**src/rtl/elevator_scheduler.sv**
```systemverilog
// elevator_scheduler
// ------------------
// Motion scheduler for one elevator car. It sweeps in one direction while
// there are requests ahead of the car, then reverses. Requests are latched
// into a pending bitmap. The car steps one floor each TRAVEL_CYCLES cycles
// and holds the door open for DOOR_CYCLES cycles at each requested floor.
// emergency_stop freezes the car with the door closed and locked.
//
// Ports
//   clk            in   system clock, rising edge
//   rst            in   synchronous, active-high reset
//   req_valid      in   request strobe; req_floor is sampled when high
//   req_floor      in   requested floor index (out-of-range values ignored)
//   emergency_stop in   level-sensitive stop, overrides all motion
//   current_floor  out  registered car position
//   requests       out  registered pending-request bitmap
//   up/down/idle   out  state decodes (MOVE_UP / MOVE_DOWN / IDLE)
//   door           out  00 closed, 01 open, 10 closed-and-locked
//   arrived        out  one-cycle pulse when the car stops at a requested floor
//   state_dbg      out  raw FSM state encoding, for checkers and debug
//
// Handshake: there is no back-pressure. A request is accepted on every
// rising edge where req_valid is high, unless it is out of range, the car is
// in EMERG, emergency_stop is high, or it names the current floor while the
// door is open (that case restarts the door dwell instead).

module elevator_scheduler #(
  parameter int NUM_FLOORS    = 8,
  parameter int FLOOR_W       = 3,
  parameter int TRAVEL_CYCLES = 4,
  parameter int DOOR_CYCLES   = 6
) (
  input  logic                  clk,
  input  logic                  rst,
  input  logic                  req_valid,
  input  logic [FLOOR_W-1:0]    req_floor,
  input  logic                  emergency_stop,
  output logic [FLOOR_W-1:0]    current_floor,
  output logic [NUM_FLOORS-1:0] requests,
  output logic                  up,
  output logic                  down,
  output logic                  idle,
  output logic [1:0]            door,
  output logic                  arrived,
  output logic [2:0]            state_dbg
);

  localparam int TW = (TRAVEL_CYCLES > 1) ? $clog2(TRAVEL_CYCLES) : 1;
  localparam int DW = (DOOR_CYCLES > 1) ? $clog2(DOOR_CYCLES) : 1;

  localparam logic [FLOOR_W:0]   NUM_FLOORS_L = (FLOOR_W + 1)'(NUM_FLOORS);
  localparam logic [FLOOR_W-1:0] TOP_FLOOR    = FLOOR_W'(NUM_FLOORS - 1);
  localparam logic [TW-1:0]      TRAVEL_LAST  = TW'(TRAVEL_CYCLES - 1);
  localparam logic [DW-1:0]      DOOR_LAST    = DW'(DOOR_CYCLES - 1);

  typedef enum logic [2:0] {
    S_IDLE      = 3'd0,
    S_MOVE_UP   = 3'd1,
    S_MOVE_DOWN = 3'd2,
    S_DOOR_OPEN = 3'd3,
    S_EMERG     = 3'd4
  } state_t;

  state_t                state, state_next;
  logic [FLOOR_W-1:0]    floor_next;
  logic [NUM_FLOORS-1:0] requests_next;
  logic                  last_dir, last_dir_next;  // 1 = up, 0 = down
  logic [TW-1:0]         travel_cnt, travel_next;
  logic [DW-1:0]         door_cnt, door_next;
  logic                  arrived_next;

  // Floor masks: one-hot at a floor, and all floors strictly above/below it.
  function automatic logic [NUM_FLOORS-1:0] onehot_of(input logic [FLOOR_W-1:0] f);
    logic [NUM_FLOORS-1:0] m;
    for (int i = 0; i < NUM_FLOORS; i++) m[i] = (FLOOR_W'(i) == f);
    return m;
  endfunction

  function automatic logic [NUM_FLOORS-1:0] above_of(input logic [FLOOR_W-1:0] f);
    logic [NUM_FLOORS-1:0] m;
    for (int i = 0; i < NUM_FLOORS; i++) m[i] = (FLOOR_W'(i) > f);
    return m;
  endfunction

  function automatic logic [NUM_FLOORS-1:0] below_of(input logic [FLOOR_W-1:0] f);
    logic [NUM_FLOORS-1:0] m;
    for (int i = 0; i < NUM_FLOORS; i++) m[i] = (FLOOR_W'(i) < f);
    return m;
  endfunction

  // Request acceptance, independent of the floor-specific door rule.
  logic                  req_accept;
  logic [NUM_FLOORS-1:0] req_mask;
  logic [NUM_FLOORS-1:0] cur_mask;
  logic                  any_above, any_below, cur_pending;

  assign req_accept = req_valid && ({1'b0, req_floor} < NUM_FLOORS_L) &&
                      !emergency_stop && (state != S_EMERG);
  assign req_mask   = req_accept ? onehot_of(req_floor) : '0;
  assign cur_mask   = onehot_of(current_floor);
  assign any_above  = |(requests & above_of(current_floor));
  assign any_below  = |(requests & below_of(current_floor));
  assign cur_pending = |(requests & cur_mask);

  // Candidate position after one floor of travel, saturated at the ends.
  logic [FLOOR_W-1:0]    step_floor;
  logic [NUM_FLOORS-1:0] step_mask;
  logic [NUM_FLOORS-1:0] pending;   // latched requests plus this cycle's request
  logic                  ahead_after_step;

  always_comb begin
    step_floor = current_floor;
    if (state == S_MOVE_UP) begin
      if (current_floor != TOP_FLOOR) step_floor = current_floor + FLOOR_W'(1);
    end else if (state == S_MOVE_DOWN) begin
      if (current_floor != '0) step_floor = current_floor - FLOOR_W'(1);
    end
  end

  assign step_mask = onehot_of(step_floor);
  assign pending   = requests | req_mask;
  assign ahead_after_step = (state == S_MOVE_UP) ? |(pending & above_of(step_floor))
                                                 : |(pending & below_of(step_floor));

  // State register and datapath registers.
  always_ff @(posedge clk) begin
    if (rst) begin
      state         <= S_IDLE;
      current_floor <= '0;
      requests      <= '0;
      last_dir      <= 1'b1;
      travel_cnt    <= '0;
      door_cnt      <= '0;
      arrived       <= 1'b0;
    end else begin
      state         <= state_next;
      current_floor <= floor_next;
      requests      <= requests_next;
      last_dir      <= last_dir_next;
      travel_cnt    <= travel_next;
      door_cnt      <= door_next;
      arrived       <= arrived_next;
    end
  end

  // Next-state and datapath logic.
  always_comb begin
    state_next    = state;
    floor_next    = current_floor;
    requests_next = requests | req_mask;
    last_dir_next = last_dir;
    travel_next   = travel_cnt;
    door_next     = door_cnt;
    arrived_next  = 1'b0;

    unique case (state)
      S_IDLE: begin
        travel_next = '0;
        door_next   = '0;
        if (cur_pending) begin
          // Clearing wins over a same-cycle request for this floor: the door
          // is opening for it anyway.
          state_next    = S_DOOR_OPEN;
          requests_next = (requests | req_mask) & ~cur_mask;
          arrived_next  = 1'b1;
        end else if (any_above && (last_dir || !any_below)) begin
          state_next    = S_MOVE_UP;
          last_dir_next = 1'b1;
        end else if (any_below) begin
          state_next    = S_MOVE_DOWN;
          last_dir_next = 1'b0;
        end
      end

      S_MOVE_UP, S_MOVE_DOWN: begin
        if (travel_cnt == TRAVEL_LAST) begin
          travel_next = '0;
          floor_next  = step_floor;
          if (|(pending & step_mask)) begin
            state_next    = S_DOOR_OPEN;
            requests_next = pending & ~step_mask;
            arrived_next  = 1'b1;
          end else if (!ahead_after_step) begin
            state_next = S_IDLE;
          end
        end else begin
          travel_next = travel_cnt + TW'(1);
        end
      end

      S_DOOR_OPEN: begin
        travel_next = '0;
        if (|(req_mask & cur_mask)) begin
          // Someone pressed the current floor again: keep the door open for
          // a full dwell and do not record a new stop.
          requests_next = requests | (req_mask & ~cur_mask);
          door_next     = '0;
        end else if (door_cnt == DOOR_LAST) begin
          state_next = S_IDLE;
          door_next  = '0;
        end else begin
          door_next = door_cnt + DW'(1);
        end
      end

      S_EMERG: begin
        travel_next = '0;
        door_next   = '0;
        if (!emergency_stop) state_next = S_IDLE;
      end

      default: begin
        state_next  = S_IDLE;
        travel_next = '0;
        door_next   = '0;
      end
    endcase

    // Emergency overrides everything above: freeze position, bitmap and
    // sweep direction, and drop any partial travel or dwell.
    if (emergency_stop) begin
      state_next    = S_EMERG;
      floor_next    = current_floor;
      requests_next = requests;
      last_dir_next = last_dir;
      travel_next   = '0;
      door_next     = '0;
      arrived_next  = 1'b0;
    end
  end

  // Status outputs decode only registered state.
  assign up        = (state == S_MOVE_UP);
  assign down      = (state == S_MOVE_DOWN);
  assign idle      = (state == S_IDLE);
  assign door      = (state == S_EMERG)     ? 2'b10 :
                     (state == S_DOOR_OPEN) ? 2'b01 : 2'b00;
  assign state_dbg = state;

endmodule

```
**config.mk**
```make
export PLATFORM = asap7
export DESIGN_NAME = elevator_scheduler
export DESIGN_NICKNAME = d
export VERILOG_FILES = /design/src/rtl/elevator_scheduler.sv
export SDC_FILE = /design/constraint.sdc
export NUM_CORES = 1
export LEC_CHECK = 0
export ABC_CLOCK_PERIOD_IN_PS = 763
export BUFFER_PORTS_ARGS = -buffer_cell BUFx4_ASAP7_75t_R
export CORE_ASPECT_RATIO = 1.5
export CORE_MARGIN = 1
export CORE_UTILIZATION = 40
export CORNER = WC
export CTS_CLUSTER_DIAMETER = 25
export DETAILED_ROUTE_END_ITERATION = 8
export GPL_TIMING_DRIVEN = 0
export PLACE_DENSITY = 0.68
export SETUP_SLACK_MARGIN = 20.0
export SYNTH_ARGS = -nofsm -noshare
export SYNTH_HDL_FRONTEND = slang
export SYNTH_SLANG_ARGS = --single-unit
export TNS_END_PERCENT = 50
```
**constraint.sdc**
```tcl
# times in ps, capacitances in fF
create_clock -name clk -period 763 [get_ports clk]
set_input_delay 152.6 -clock clk [delete_from_list [all_inputs] [get_ports clk]]
set_output_delay 152.6 -clock clk [all_outputs]
set_load 5 [all_outputs]
```
==> results.yml, run 1 <==
synthesis:
  syn-mean-instance-area_um2: 0.113
  synth_area_um2: 36.4
  ys_ff_latch: 21
  synth_seq_area_share_pct: 16.8
  synth_warnings: 1
  synth_top_area_share_pct: 16.8
  synth_largest_area_cell: "DFFHQNx1"
  yosysUniqueCellTypes: 37
  synthFlopType: "DFFHQNx1"
  syn_nets: 328
  synthCells: 321
  ys_top_cells_by_area: "DFFHQNx1 17%, AO21x1 7.5%, NAND2x1 6.3%"
  async_flop_share_pct: 0
route:
  vias_per_cell: 7.63
  wl_per_cell_um: 2.31
  antenna_left: 0
  route.detailed.drc: 0
  dr.pass1.iters: 4
  drt-initial-drc-count: 95
  wl_um: 997
  num_vias: 3298
cells_and_area:
  nets: 356
  drive_gt1_share_pct: 39.7
  synthToLayoutAreaGrowth_pct: 14.2
  multiInputGateArea_um2: 26.4
  seq_area_um2: 6.12
  diodes: 0
  utilization_pct: 47.4
  fillers: 486
sta:
  period_share_pct: 83.2
  slew_violations: 0
  fmax_mhz: 1580
  tns_ps: 0
  setup_violations: 0
  finalCriticalPeriod_ps: 635
  skew_ps: 4.33
  rsz0062_at_grt: "false"
  worst_pin_slew_ps: 136
  max_slew_margin_pct: 57.5
  finalHoldViolCount: 0
  fin_hold_ws_ps: 104
pwr:
  power_leakage_uw: 0.594
  power_uw: 83.4
  vdd_drop_max_v: 0.000694
  power_density_mw_per_mm2: 2010
cts:
  clkSlewWorstSetupHoldPaths_ps: 36
  tritoncts: "done"
  h-tree-depth: 1
  clockRootBuffer: "BUFx4"
  insertion_delay_ps: 78
  cts.sink_count: 21
  numCtsBuffers: 3
  ctsHoldBuffers: 0
  cts_resized: 0
  cts_setup_buffers: 0
  cts_buffer_depth: 2
worst_setup_path:
  cp-end-kind: "flop"
  criticalPathCategory: "flop to flop"
  startpoint_type: "flop"
  worstPathRequired_ps: 842
  critPathArrivalTime_ps: 714
  r2r_cells: 11
  reg2reg_slack_ps: 128
  timing.critical_path.fanout_max: 8
placed_design:
  dpl.hpwl_um: 793
  place.gp.congestion: 0.597
  numPortBuffers: 23
die:
  die_height_um: 13.7
  ioPinCount: 27
  die_area_um2: 134
  chipWidth_um: 9.78
  rows: 42
  start_util_pct: 41.5
  placeableCoreArea_um2: 87.6
run:
  max-cap-violations: 0
global_routing:
  grt_pass1_vias: 2914
  grt_use_total_pct: 9.19
  grt_max_degree: 12
  grt_overflow_total: 0
  grt_pass1_wl_um: 1530
run_status:
  status: "finished, final reports clean"
hold_path:
  hp-class: "flop to flop"
  hold_path_depth: 1
[synth_stat cells, types with 4 or more instances]
| cell type | n |
|---|---|
| AO21x1 | 31 |
| BUFx6f | 4 |
| AOI21x1 | 14 |
| BUFx3 | 6 |
| AO221x1 | 4 |
| DFFHQNx1 | 21 |
| BUFx2 | 18 |
| NOR2x1 | 12 |
| AND4x1 | 4 |
| OA211x2 | 18 |
| OR3x1 | 9 |
| AND3x1 | 23 |
| NAND2x1 | 26 |
| AND2x2 | 20 |
| OAI21x1 | 7 |
| INVx2 | 7 |
| OR4x1 | 10 |
| INVx1 | 23 |
| OA21x2 | 19 |
| AO31x2 | 5 |
| AO32x1 | 5 |
| AOI211x1 | 8 |
[sequential cells by signal, summed over array words and instances (netlist names)]
register,count
arrived,1
current_floor,3
door_cnt,3
last_dir,1
requests,8
state_dbg,3
travel_cnt,2
[report_power, final]
part | leakage [µW] | switching [µW] | internal, µW
clock | 0.00589 | 8.57 | 6.57
sequential | 0.0544 | 0.877 | 26.8
combinational | 0.533 | 22.2 | 17.8
total | 0.594 | 31.7 | 51.2
[layout by cell type (no fill, tap or decap), types with 14 or more instances in the layout]
master / instances
AND3x1: 23
AO21x1: 31
OA211x2: 18
OA21x2: 19
NAND2x1: 26
BUFx2: 19
AND2x2: 20
BUFx4: 26
AOI21x1: 14
DFFHQNx1: 21
INVx1: 23
[final timing paths]
| path | startpoint | to |
|---|---|---|
| worst max-delay path | state_dbg[1] | requests[7] |
| worst min-delay path | travel_cnt[0] | travel_cnt[0] |
| worst max register to register | state_dbg[1] | requests[7] |
| worst min register to register | travel_cnt[0] | travel_cnt[0] |
[cell families after synthesis]
group           after synthesis  synth area share, %
compound gates              121                 40.8
xor+xnor                      3                 1.32
fa+ha+maj                     1                0.361
buf+inv                      58                 10.5
flops                        21                 16.8
simple gates                117                 30.2
[per-layer routing]
| metal | up-vias | routed length [µm] | GRT usage, % |
|---|---|---|---|
| M1 | 1220 | - | - |
| M2 | 1810 | 308 | 16.8 |
| M3 | 217 | 572 | 22.4 |
| M4 | 51 | 70 | 1.26 |
| M5 | 0 | 46 | 3.47 |
| M6 | 0 | 0 | 0 |
| M7 | - | 0 | 0 |
[cell type report]
class / instances / share of cell area [%]
inverters: 30 / 3.40
repair buffers: 23 / 5.65
plain buffers: 28 / 5.83
well taps: 84 / 5.90
multi-input cells: 242 / 63.6
flip-flops and latches: 21 / 14.7
clock buffers: 4 / 0.913
[worst max-delay path, cell delays in order, from the launching register on]
cell      delay, ps
DFFHQNx1        112
NAND2x2          53
OA211x2          52
BUFx3            38
AND5x1           67
AOI21x1          16
OA211x2          62
AND2x2           42
NOR3x1           71
OAI21x1          36
OA211x2          56
BUFx3            29
[metrics by stage]
stage	cells	setup WS, ps	cell area [µm²]
6_report	432	128	41.5
4_1_cts	432	132	41.5
2_1_floorplan	321	126	36.4
3_3_place_gp	428	86.9	41.2
3_5_place_dp	428	83.4	41.2
5_1_grt	432	106	41.5
No activity file was read; power rests on OpenSTA's default activity.
==> inputs of run 2 (changes only) <==
- ABC_CLOCK_PERIOD_IN_PS: 763 -> 520
- PLACE_DENSITY: 0.68 -> 0.7
- clock period: 763 -> 520 ps (I/O delays scaled with it)
==> run 2 against run 1 <==
  * The run now ends with negative setup slack unresolved
  * Core utilization increased by 2.8 points
  * Clock-buffer cell count unchanged
  * Clock skew decreased by 0.52 ps
  * Clock power increased by 51%
  * Non-clock buffer count increased by 15
  * Cell count increased by 3.5%
  * Critical path depth decreased by 1
  * Wire length increased by 4.2%
  * Worst setup slack got worse by 180 ps
  * Sequential share of layout area decreased by 0.81 points
  * Flip-flop and latch count unchanged
  * Power increased by 56%
  * Critical path type unchanged
  * Largest cell class unchanged
==> results.yml, run 2 (synthesis results as in run 1) <==
die:
  die_height_um: 13.7
  chipWidth_um: 9.78
  die_area_um2: 134
  placeableCoreArea_um2: 87.6
  rows: 42
  ioPinCount: 27
  start_util_pct: 41.5
placed_design:
  numPortBuffers: 23
  place.gp.congestion: 0.596
  place_area_um2: 41.3
  dpl.hpwl_um: 797
global_routing:
  grt_pass1_vias: 3054
  grt_use_total_pct: 9.40
  grt_overflow_total: 0
  grt_max_degree: 12
  grt_pass1_wl_um: 1560
hold_path:
  whs_endpoint: "state_dbg[2]"
  hold_path_depth: 2
  hp-class: "input port to flop"
  hold_path_startpoint: "emergency_stop"
route:
  wl_per_cell_um: 2.32
  wl_m4_um: 84
  vias_per_cell: 7.53
  wl_um: 1040
  drt-initial-drc-count: 58
  wl_m2_um: 319
  dr.pass1.iters: 4
  num_vias: 3368
  m3_length_um: 586
  route.detailed.drc: 0
  antenna_left: 0
pwr:
  power_leakage_uw: 0.656
  power_density_mw_per_mm2: 2960
  vdd_drop_max_v: 0.00103
cells_and_area:
  synthToLayoutAreaGrowth_pct: 20.9
  largest-register: "requests"
  final_cell_mix: "31 x AO21x1, 25 x NAND2x1, 25 x BUFx4"
  nets: 371
  drive_gt1_share_pct: 44.6
  largest_reg_flops: 8
  postLayoutCellArea_um2: 44.0
  final_common_cell: "AO21x1"
  diodes: 0
worst_setup_path:
  reg2reg_to: "requests[1]"
  worstPathRequired_ps: 578
  critPathArrivalTime_ps: 633
  crit_chain: "BUFx6f, XOR2x2, NAND2x2, AND2x2, OA21x2, OR4x1, OA21x2, AND3x1, OA211x2, NOR3x1"
  cpPeakStageDelay_ps: 118
  slowest_stage: "DFFHQNx1"
  regToRegStartpoint: "state_dbg[1]"
  cp-end-kind: "flop"
  r2r_cells: 10
  reg2reg_slack_ps: -55
  timing.critical_path.fanout_max: 8
  crit_top_cell: "OA21x2"
  criticalPathCategory: "flop to flop"
  startpoint_type: "flop"
sta:
  max_slew_margin_pct: 64.7
  rsz0062_at_grt: "true"
  worst_pin_slew_ps: 113
  finalHoldViolCount: 0
  period_share_pct: 110
  skew_ps: 3.80
  fmax_mhz: 1740
  setup_violations: 13
  fin_hold_ws_ps: 59.6
  finalCriticalPeriod_ps: 575
  slew_violations: 0
  finalWorstSetupSlack_ps: -54.6
cts:
  cts_buffer_depth: 2
  clkSlewWorstSetupHoldPaths_ps: 38
  insertion_delay_ps: 78
  cts.sink_count: 21
  h-tree-depth: 1
  tritoncts: "done"
  numCtsBuffers: 3
  clockRootBuffer: "BUFx4"
  ctsHoldBuffers: 0
run_status:
  violations: "negative setup slack"
  status: "finished with violations"
run:
  max-cap-violations: 0
run 2: cell type report:
cell class	count	area (µm²)
plain buffers	23	2.35
clock buffers	4	0.379
fillers	480	43.6
inverters	30	1.52
multi-input cells	242	27.0
flip-flops and latches	21	6.12
well taps	84	2.45
repair buffers	43	4.16
run 2: what timing repair did:
action,CTS,global route
pin swaps,30,11
setup buffers,19,1
gates resized for setup,28,4
endpoints found under the setup margin,18,21
run 2: worst max path at each step:
stage	startpoint	end	slack (ps)	cells after the start
after floorplan	emergency_stop	state_dbg[0]	-56	12
after global placement	req_floor[2]	requests[7]	-107	12
after detailed placement	req_floor[2]	requests[7]	-104	12
after CTS	state_dbg[1]	requests[1]	-51	10
after global routing	state_dbg[1]	state_dbg[1]	-68	10
final	state_dbg[1]	requests[1]	-55	10
run 2: layer usage:
metal / up-vias / GRT usage [%] / share of wire [%]
M1: 1249 / - / -
M2: 1830 / 17.2 / 31
M3: 241 / 23.3 / 56
M4: 48 / 0.928 / 8.1
M5: 0 / 3.44 / 4.6
M6: 0 / 0 / 0
M7: - / 0 / 0
run 2: where the power goes:
part           switching (µW)  leakage, µW  internal, µW
clock network            13.2      0.00589          9.65
logic                    34.9        0.595          31.1
registers                1.34       0.0544          39.4
run 2: critical path, delay by kind of cell (launching register included):
kind                   cells  cell delay (ps)
AND/OR/NAND/NOR            5              184
AO/OA/AOI/OAI              3              140
flip-flops                 1              118
XOR/XNOR                   1               59
buffers and inverters      1               51
run 2: per-stage QoR:
step	utilization (%)	TNS (ps)	power, µW	setup slack [ps]	std cells
floorplan	-	-368	90.9	-55.8	321
global placement	47.1	-951	101	-107	428
detailed placement	47.1	-934	102	-104	428
CTS	50.0	-403	129	-51.0	446
global route	50.2	-621	133	-67.7	447
finish	50.2	-452	130	-54.6	447
